**src/rtl/led_fade_driver.sv**
```systemverilog
// led_fade_driver: turns the blinker's active-low on/off level into a PWM LED drive
// that fades in and out instead of switching hard.
// Optional build macro LED_FADE_GAMMA_EN: maps duty through a squared curve before
// it reaches the PWM comparator. The duty port stays linear in both builds.
module led_fade_driver #(
    parameter int PWM_BITS = 8,
    parameter int STEP_DIV = 97_656
) (
    input  logic                clk,
    input  logic                rst,
    input  logic                led_in,
    input  logic                enable,
    output logic                led_out,
    output logic [PWM_BITS-1:0] duty,
    output logic                busy
);

    localparam int STEP_W = (STEP_DIV > 1) ? $clog2(STEP_DIV) : 1;
    localparam logic [PWM_BITS-1:0] ZERO_V    = {PWM_BITS{1'b0}};
    localparam logic [PWM_BITS-1:0] ONE_V     = PWM_BITS'(1);
    localparam logic [PWM_BITS-1:0] MAX_V     = {PWM_BITS{1'b1}};
    localparam logic [PWM_BITS-1:0] MAX_M1_V  = MAX_V - ONE_V;
    localparam logic [STEP_W-1:0]   STEP_ZERO = {STEP_W{1'b0}};
    localparam logic [STEP_W-1:0]   STEP_ONE  = STEP_W'(1);
    localparam logic [STEP_W-1:0]   STEP_LAST = STEP_W'(STEP_DIV - 1);

    typedef enum logic [1:0] {
        ST_OFF       = 2'd0,
        ST_FADE_UP   = 2'd1,
        ST_ON        = 2'd2,
        ST_FADE_DOWN = 2'd3
    } state_t;

    logic                sync1_r;
    logic                sync2_r;
    logic                req_on_s;
    state_t              state_r;
    state_t              state_s;
    logic [PWM_BITS-1:0] duty_r;
    logic [PWM_BITS-1:0] duty_s;
    logic [STEP_W-1:0]   step_cnt_r;
    logic [STEP_W-1:0]   step_cnt_s;
    logic                tick_s;
    logic                busy_r;
    logic                busy_s;
    logic [PWM_BITS-1:0] pwm_cnt_r;
    logic [PWM_BITS-1:0] duty_lat_r;
    logic [PWM_BITS-1:0] level_s;
    logic                led_out_r;

    // Two-flop synchronizer for the asynchronous blinker level (idles high = LED off)
    always_ff @(posedge clk or posedge rst) begin
        if (rst) begin
            sync1_r <= 1'b1;
            sync2_r <= 1'b1;
        end else begin
            sync1_r <= led_in;
            sync2_r <= sync1_r;
        end
    end

    assign req_on_s = ~sync2_r;
    assign tick_s   = (step_cnt_r == STEP_LAST);

    // State register together with the ramp level, prescaler and busy flag
    always_ff @(posedge clk or posedge rst) begin
        if (rst) begin
            state_r    <= ST_OFF;
            duty_r     <= ZERO_V;
            step_cnt_r <= STEP_ZERO;
            busy_r     <= 1'b0;
        end else begin
            state_r    <= state_s;
            duty_r     <= duty_s;
            step_cnt_r <= step_cnt_s;
            busy_r     <= busy_s;
        end
    end

    // Next-state logic: enable has top priority, a direction change beats a step tick
    always_comb begin
        state_s    = state_r;
        duty_s     = duty_r;
        step_cnt_s = step_cnt_r;
        if (!enable) begin
            state_s    = ST_OFF;
            duty_s     = ZERO_V;
            step_cnt_s = STEP_ZERO;
        end else begin
            case (state_r)
                ST_OFF: begin
                    duty_s     = ZERO_V;
                    step_cnt_s = STEP_ZERO;
                    if (req_on_s) begin
                        state_s = ST_FADE_UP;
                    end else begin
                        state_s = ST_OFF;
                    end
                end
                ST_FADE_UP: begin
                    if (!req_on_s) begin
                        state_s    = ST_FADE_DOWN;
                        step_cnt_s = STEP_ZERO;
                    end else if (tick_s) begin
                        step_cnt_s = STEP_ZERO;
                        if (duty_r >= MAX_M1_V) begin
                            duty_s  = MAX_V;
                            state_s = ST_ON;
                        end else begin
                            duty_s = duty_r + ONE_V;
                        end
                    end else begin
                        step_cnt_s = step_cnt_r + STEP_ONE;
                    end
                end
                ST_ON: begin
                    duty_s     = MAX_V;
                    step_cnt_s = STEP_ZERO;
                    if (!req_on_s) begin
                        state_s = ST_FADE_DOWN;
                    end else begin
                        state_s = ST_ON;
                    end
                end
                ST_FADE_DOWN: begin
                    if (req_on_s) begin
                        state_s    = ST_FADE_UP;
                        step_cnt_s = STEP_ZERO;
                    end else if (tick_s) begin
                        step_cnt_s = STEP_ZERO;
                        if (duty_r <= ONE_V) begin
                            duty_s  = ZERO_V;
                            state_s = ST_OFF;
                        end else begin
                            duty_s = duty_r - ONE_V;
                        end
                    end else begin
                        step_cnt_s = step_cnt_r + STEP_ONE;
                    end
                end
                default: begin
                    state_s    = ST_OFF;
                    duty_s     = ZERO_V;
                    step_cnt_s = STEP_ZERO;
                end
            endcase
        end
    end

    // Output decode: busy follows the state it will be registered with
    always_comb begin
        if ((state_s == ST_FADE_UP) || (state_s == ST_FADE_DOWN)) begin
            busy_s = 1'b1;
        end else begin
            busy_s = 1'b0;
        end
    end

`ifdef LED_FADE_GAMMA_EN
    logic [2*PWM_BITS-1:0] duty_sq_s;

    // Squared brightness curve; full scale is pinned so ON is lit continuously
    always_comb begin
        duty_sq_s = {{PWM_BITS{1'b0}}, duty_r} * {{PWM_BITS{1'b0}}, duty_r};
        if (duty_r == MAX_V) begin
            level_s = MAX_V;
        end else begin
            level_s = duty_sq_s[2*PWM_BITS-1:PWM_BITS];
        end
    end
`else
    // Linear brightness: PWM level equals the ramp value
    always_comb begin
        level_s = duty_r;
    end
`endif

    // PWM period counter, MAX cycles per period; compare level is reloaded only at
    // period end so a changing duty never produces a runt pulse
    always_ff @(posedge clk or posedge rst) begin
        if (rst) begin
            pwm_cnt_r  <= ZERO_V;
            duty_lat_r <= ZERO_V;
            led_out_r  <= 1'b1;
        end else begin
            if (pwm_cnt_r == MAX_M1_V) begin
                pwm_cnt_r <= ZERO_V;
            end else begin
                pwm_cnt_r <= pwm_cnt_r + ONE_V;
            end
            if (!enable) begin
                duty_lat_r <= ZERO_V;
            end else if (pwm_cnt_r == MAX_M1_V) begin
                duty_lat_r <= level_s;
            end else begin
                duty_lat_r <= duty_lat_r;
            end
            led_out_r <= ~(pwm_cnt_r < duty_lat_r);
        end
    end

    assign led_out = led_out_r;
    assign duty    = duty_r;
    assign busy    = busy_r;

endmodule
```
**config.mk**
```make
export PLATFORM = asap7
export DESIGN_NAME = led_fade_driver
export DESIGN_NICKNAME = d
export VERILOG_FILES = /design/src/rtl/led_fade_driver.sv
export SDC_FILE = /design/constraint.sdc
export NUM_CORES = 1
export LEC_CHECK = 0
export BUFFER_PORTS_ARGS = -buffer_cell BUFx3_ASAP7_75t_R
export CORE_MARGIN = 1
export CORE_UTILIZATION = 30
export CORNER = BC
export CTS_BUF_LIST = BUFx8_ASAP7_75t_R
export DETAILED_ROUTE_END_ITERATION = 8
export SETUP_SLACK_MARGIN = 40.0
export SLEW_MARGIN = 40
export SYNTH_ARGS = -nofsm -noshare
export SYNTH_HDL_FRONTEND = slang
export SYNTH_SLANG_ARGS = --single-unit
export TNS_END_PERCENT = 1
```
**constraint.sdc**
```tcl
# times in ps, capacitances in fF
create_clock -name clk -period 230 [get_ports clk]
set_input_delay 34.5 -clock clk [delete_from_list [all_inputs] [get_ports clk]]
set_output_delay 34.5 -clock clk [all_outputs]
set_load 3 [all_outputs]
```
**After elaboration in Yosys (flattened, before gate mapping)**

Cells that the tools add are included.

- Add/sub/neg operators: 4
- Magnitude comparators: 3
- Eq/ne operators: 12
- Muxes and demuxes: 27
- Bitwise logic cells: 1
- Reductions and logical operators: 4

Operators with widths:

| cell | number |
|---|---|
| $mux 8 | 10 |
| $mux 17 | 4 |
| $pmux 17 s3 | 1 |
| $pmux 8 s4 | 1 |
| $add 17x1->17 const B | 1 |
| $eq 17x17->1 const B | 1 |
| $add 8x1->8 const B | 2 |
| $mux 2 | 7 |
| $ne 3x3->1 const B | 4 |
| $eq 8x8->1 const B | 1 |
| $ge 8x8->1 const B | 1 |
| $le 8x1->1 const B | 1 |
| $lt 8x8->1 | 1 |
| $pmux 2 s4 | 1 |
| $sub 8x1->8 const B | 1 |
| $eq 2x2->1 const B | 3 |
| $eq 2x1->1 const B | 2 |
| $reduce_and 4->1 | 1 |
| $mux 1 | 3 |
| $logic_not 2->1 | 1 |
| $ne 2x1->1 const B | 1 |
| $reduce_or 2->1 | 1 |
| $logic_or 1x1->1 | 1 |
| $not 1->1 | 1 |

- Bits in registers: 47
- Output and inout port bits: 10

**Logic depth before layout (Yosys ltp)**

Gate-level depths: netlist of run 1.

- Depth in word-level cells: 9
- Gate-level depth with buffers: 7

**Worst setup path before layout of run 1**

OpenSTA, ideal clock, no wires.

- Path type: reg2reg
- Start point: reg step_cnt_r[0]
- End point: reg step_cnt_r[16]
- Arrival: 199.4 ps
- Required time: 215.5 ps
- Slack: 16.1 ps
- Cell stages (with the launch flop): 6
- Clock period less this slack: 213.9 ps
- Cells stage by stage: DFFASRHQNx1 OR4x2 OR4x2 OR3x1 XOR2x2 AND2x4

- Longest elaborated chain between the ends: 5

Ends and longest elaborated chain:

| element | line | text |
|---|---|---|
| start, declared | 41 | `logic [STEP_W-1:0] step_cnt_r;` |
| start signal, assigned | 75 | `step_cnt_r <= step_cnt_s;` |
| $add 17x1->17 or $eq 17x17->1 (tied branches) | 113, 138, 63 |  |
| $mux 17 (*) | 104, 129 |  |
| $mux 17, on equally long branches | 101, 126 |  |
| $pmux 17 s3 (*) | 90 | `case (state_r)` |
| $mux 17 (*) | 85 | `if (!enable) begin` |
| via step_cnt_s[16] | 42 | `logic [STEP_W-1:0] step_cnt_s;` |

The timed path passes the listed nets; every way through them passes the cells marked *.
A chain may end at the register's enable or synchronous reset.

**Worst setup path in the final report of run 1**

- Start point: reg step_cnt_r[7]
- End point: reg step_cnt_r[14]

The elaborated chain is that of the path after synthesis.

==> impl_metrics.toml, run 1 <==
[clocking]
clk_pin_slew_ps = 13
cts_tree = "done"
numCtsBuffers = 5
clock_path_buffers = 2
clk_latency_ps = 38
cts_root_buf = "BUFx8"
htreeDepth = 2
clock_sink_count = 46

[min_path]
hp-class = "in -> reg"

[die]
design.die.area_um2 = 176
initial_core_util = 0.307
dieHeight_um = 13.3
die_x_um = 13.3
boundaryPins = 14
core-area_um2 = 124
std_cell_rows = 41

[setup_path]
required_ps = 264
crit_family = "simple AND/OR/NAND/NOR gates"
cp-start-kind = "register"
criticalPathCategory = "reg -> reg"
cp_max_fo = 14
arrival_ps = 232
worstSetupEndpointType = "register"
cpMaxStageDelayCell = "DFFASRHQNx1"
critPathMaxStageDelay_ps = 46
path_buf_inv = 1
crit_chain = "BUFx3, NAND3x1, OR4x1, OR4x2, AND2x4, OA211x2"

[placement]
placedCellCount = 401
portBuffers = 13
place_congestion = 0.555
dpl.hpwl_um = 513

[yosys]
netlist_area_um2 = 38.2
netlist_instances = 260
yosys_most_used_dff = "DFFASRHQNx1"
seq_area_frac_synth = 0.456
synth_top_area_cell = "DFFASRHQNx1"
ys_warn_count = 1
ys_ff_latch = 46
synthTopCellsByCount = "46 x DFFASRHQNx1, 30 x NAND2x1, 26 x AND3x1"
synth.area.top_cells = "DFFASRHQNx1 46%, NAND2x1 6.9%, AND3x1 6.0%"
synth.distinct_cells = 37
async_reset_ff_frac = 1.00
synth_top_cell_area_share = 0.456
yosysMostFrequentCell = "DFFASRHQNx1"
synth_area_per_cell_um2 = 0.147

[pwr]
power_density_nw_per_um2 = 11100
leakagePower_nw = 25.6
pwr-share-seq = 0.378
power.switching_mw = 0.178
pwr-share-clk = 0.401
combPwrFrac = 0.222
peakVddDrop_v = 0.00382
p_int_mw = 0.342
swShare = 0.342

[final_layout]
final_cells = 429
synthToLayoutAreaGrowth_pct = 22.6
n_antenna_cell = 0
drive_gt1_frac = 0.317
fin_nets = 350

[global_routing]
grt_pass1_wl_um = 1200
grtUsagem4 = 0.0107
m3_usage = 0.103
grt_max_degree = 24
grtUsagem2 = 0.120
top_usage_layer = "M2"
grt_pass1_vias = 2505
grt_overflow_total = 0
groute.usage.overall = 0.0513

[route]
drt_pass1_iterations = 4
ant_nets = 0
drcViolationCount = 0
drtIter0Drc = 34
wl_um = 725
vias = 2793
drt-vias-per-instance = 6.51
detail_route.wl_per_cell_um = 1.69

[job]
maxCapViolations = 0

[run_status]
status = "finished, final reports clean"

[sta]
tns_ps = 0
timing.fmax_mhz = 5040
worst_pin_slew_ps = 124
slew_violations = 0
hold_violations = 0
period_share = 0.863
rsz0062_at_grt = "yes"
finClkSkew_ps = 3.28
timing.final.crit_period_ps = 199
setup_viol_count_final = 0
maxSlewHeadroom = 0.613
placed cells by master (no fill, tap or decap), drive strengths merged, types with 2 or more instances in the layout:
cell / synthesis / routed
OAI22: 4 / 4
AO32: 8 / 8
XOR2: 5 / 5
XNOR2: 5 / 5
TIEHI: 1 / 46
OA211: 13 / 13
AND3: 26 / 26
NAND2: 31 / 31
OR2: 11 / 11
AND4: 2 / 2
OAI21: 6 / 6
NOR2: 2 / 2
DFFASRHQN: 46 / 46
AOI211: 3 / 3
OR4: 10 / 10
AND2: 10 / 10
OA21: 2 / 2
OR3: 13 / 13
OA222: 2 / 2
BUF: 11 / 50
AO221: 3 / 3
INV: 25 / 28
AO21: 11 / 11
OR5: 4 / 4
repair_timing:
item | CTS | global route
setup buffers | 17 | 2
endpoints found under the hold margin | 1 | 0
endpoints found under the setup margin | 29 | 26
resized for setup | 3 | 0
pin swaps | 6 | 0
hold buffers | 1 | 0
kinds of logic (layout without fill, tap and decap cells):
| logic type | Yosys count | count (layout) | synth area share |
|---|---|---|---|
| XOR/XNOR | 10 | 10 | 0.0420 |
| buffers and inverters | 36 | 78 | 0.0511 |
| AND/OR/NAND/NOR | 110 | 110 | 0.266 |
| other | 1 | 46 | 0.00115 |
| flip-flops | 46 | 46 | 0.456 |
| AO/OA/AOI/OAI | 57 | 57 | 0.183 |
stage by stage:
| stage | power (mW) | hold WS [ps] | setup WS, ps | util | cell area [um2] |
|---|---|---|---|---|---|
| after floorplan | 0.293 | 24.5 | 18.2 | - | 40.2 |
| after global placement | 0.310 | 31.5 | 19.6 | 0.354 | 44.0 |
| after detailed placement | 0.311 | 31.6 | 16.3 | 0.354 | 44.0 |
| after CTS | 0.525 | 5.79 | 33.0 | 0.375 | 46.7 |
| after global routing | 0.539 | 5.33 | 26.7 | 0.377 | 46.8 |
| final | 0.520 | 6.86 | 31.4 | 0.377 | 46.8 |
power by group through the flow:
stage          Combinational [mW]  Clock, mW  Sequential (mW)
6_report                    0.115      0.208            0.196
3_5_place_dp                0.109          0            0.202
2_1_floorplan              0.0958          0            0.197
4_1_cts                     0.115      0.214            0.196
5_1_grt                     0.121      0.221            0.197
3_3_place_gp                0.108          0            0.202
layer usage:
layer | routed length, um | share of wire | vias to the layer above
M6 | 0 | 0 | 0
M7 | 0 | 0 | -
M4 | 39 | 0.054 | 16
M5 | 21 | 0.029 | 0
M1 | - | - | 1056
M2 | 297 | 0.41 | 1605
M3 | 366 | 0.50 | 116
registers in the layout, indices dropped and copies added, names as in the netlist:
signal      count
state_r         2
sync1_r         1
led_out         1
step_cnt_r     17
pwm_cnt_r       8
duty_lat_r      8
sync2_r         1
duty            8
final timing paths:
check | startpoint | end | slack [ps] | cells past startpoint
setup / recovery | step_cnt_r[7] | step_cnt_r[14] | 31 | 6
hold / removal | led_in | sync1_r | 7 | 2
setup reg to reg | step_cnt_r[7] | step_cnt_r[14] | 31 | 6
hold reg to reg | sync1_r | sync2_r | 32 | 1
max in group asynchronous | rst | duty_lat_r[4] | 143 | 3
min in group asynchronous | rst | pwm_cnt_r[0] | 23 | 2
worst register-to-register path: cells and delay by family (launching register included):
kind,cells,stage delay [ps]
AND/OR/NAND/NOR,4,96
flip-flops,1,46
buffers and inverters,1,18
AO/OA/AOI/OAI,1,35
area by class of cell:
type,instances,area (um2)
tie cells,46,2.01
clock buffers,5,0.875
clock inverters,3,0.190
flip-flops and latches,46,17.4
well taps,82,2.39
repair buffers,45,3.98
multi-input cells,177,18.9
fillers,621,77.5
inverters,25,1.11
No activity file was read; power rests on OpenSTA's default activity.
==> run 2, diff against run 1 <==
Settings changed: RECOVER_POWER set to 25.
==> run 2 against run 1 <==
- worst hold slack better by 0.70 ps
- via count about the same
- cell area decreased by 0.25%
- largest cell class unchanged
==> impl_metrics.toml, run 2 (synthesis results as in run 1) <==
[run_status]
status = "finished, final reports clean"

[final_layout]
nFillCells = 624
fin_nets = 350
final_core_util = 0.376
n_antenna_cell = 0
drive_gt1_frac = 0.317
regMostFlops = "step_cnt_r"
final_cells = 429
synthToLayoutAreaGrowth_pct = 22.3
multi_input_area_um2 = 18.9
final_cell_mix = "46 x DFFASRHQNx1, 46 x TIEHIx1, 40 x BUFx3, 30 x NAND2x1, 26 x AND3x1"
largest_reg_flops = 17
final-seq-area_um2 = 17.4
fin_area_um2 = 46.7

[job]
maxCapViolations = 0

[setup_path]
rrSetupSlack_ps = 31
required_ps = 264
critPathMaxStageDelay_ps = 46
reg2reg_to = "step_cnt_r[14]"
cpMaxStageDelayCell = "DFFASRHQNx1"
reg2reg_depth = 6
reg2reg_from = "step_cnt_r[7]"
cp-start-kind = "register"
criticalPathCategory = "reg -> reg"
arrival_ps = 232
cp_max_fo = 14
crit_chain = "BUFx3, NAND3x1, OR4x1, OR4x2, AND2x4, OA211x2"
worstSetupEndpointType = "register"

[sta]
hold_violations = 0
timing.hold.ws_ps = 7.56
timing.final.crit_period_ps = 199
period_share = 0.863
timing.fmax_mhz = 5040
tns_ps = 0
layout_setup_ws_ps = 31.4
rsz0062_at_grt = "yes"
worst_pin_slew_ps = 118
slew_violations = 0
finClkSkew_ps = 3.28
setup_viol_count_final = 0
maxSlewHeadroom = 0.630

[min_path]
whs_endpoint = "sync1_r"
min_path_cells = 2
hold_start = "led_in"
hp-class = "in -> reg"

[die]
std_cell_rows = 41
initial_core_util = 0.307
dieHeight_um = 13.3
die_x_um = 13.3
boundaryPins = 14
design.die.area_um2 = 176
core-area_um2 = 124

[pwr]
p_int_mw = 0.341
leakagePower_nw = 25.5
swShare = 0.343
pwr-share-clk = 0.402
pwr-share-seq = 0.378
combPwrFrac = 0.220
power.switching_mw = 0.178
power_density_nw_per_um2 = 11100
peakVddDrop_v = 0.00382
p_total_mw = 0.519

[route]
m2_length_um = 299
ant_nets = 0
drtIter0Drc = 34
drt_pass1_iterations = 4
route.m3.wl_um = 367
wl_um = 726
wl_m4_um = 38
drcViolationCount = 0
vias = 2792
detail_route.wl_per_cell_um = 1.69
drt-vias-per-instance = 6.51

[placement]
postPlaceCellArea_um2 = 44.0
placedCellCount = 401
dpl.hpwl_um = 513
place_ws_ps = 16.3
place_congestion = 0.555
portBuffers = 13

[global_routing]
grt_pass1_wl_um = 1200
groute.usage.overall = 0.0513
grt_max_degree = 24
grt_pass1_vias = 2505
grt_overflow_total = 0

[clocking]
cts_tree = "done"
clock_path_buffers = 2
clk_pin_slew_ps = 13
numCtsBuffers = 5
htreeDepth = 2
cts_root_buf = "BUFx8"
clock_sink_count = 46
clk_latency_ps = 38
[run 2: cell count changes in the layout (fill, tap and decap cells not counted)]
cell    previous run  this run
BUFx3             43        40
BUFx6f             1         0
BUFx2              1         5
[run 2: power groups by stage]
stage	clock (mW)	combinational (mW)	sequential [mW]
after detailed placement	0	0.109	0.202
after floorplan	0	0.0958	0.197
after global routing	0.221	0.120	0.197
final	0.208	0.114	0.196
after global placement	0	0.108	0.202
after CTS	0.214	0.115	0.196
[run 2: final cells by class]
cell class	instances	area share
Clock buffer	5	0.0187
Timing Repair Buffer	45	0.0827
Inverter	25	0.0237
Clock inverter	3	0.00406
Tie cell	46	0.0431
Sequential cell	46	0.373
Tap cell	82	0.0512
Multi-Input combinational cell	177	0.403
[run 2: timing repair]
action / CTS / global route
gates resized for setup: 3 / 0
pin swaps: 6 / 0
hold buffers: 1 / 0
setup endpoints to repair: 29 / 26
endpoints found under the hold margin: 1 / 0
setup buffers: 17 / 2
[run 2: routing by layer]
metal / track usage / share of wire / vias to the layer above
M7: 0 / 0 / -
M6: 0 / 0 / 0
M5: 0.0176 / 0.029 / 0
M4: 0.0107 / 0.052 / 16
M3: 0.103 / 0.51 / 113
M2: 0.120 / 0.41 / 1607
M1: - / - / 1056
[run 2: how the worst max path moves through the flow]
stage / startpoint / endpoint / slack [ps] / cells after the start
after floorplan: step_cnt_r[0] / step_cnt_r[16] / 18 / 5
after global placement: step_cnt_r[7] / step_cnt_r[16] / 20 / 5
after detailed placement: step_cnt_r[7] / step_cnt_r[16] / 16 / 5
after CTS: step_cnt_r[4] / step_cnt_r[16] / 33 / 5
after global routing: step_cnt_r[8] / step_cnt_r[16] / 27 / 5
final: step_cnt_r[7] / step_cnt_r[14] / 31 / 6
[run 2: worst max-delay path: cells and delay by family, from the launching register on]
kind                   cells  cell delay, ps
DFF                        1              46
buffers and inverters      1              18
AOI/OAI and AO/OA          1              31
and+or+nand+nor            4              95
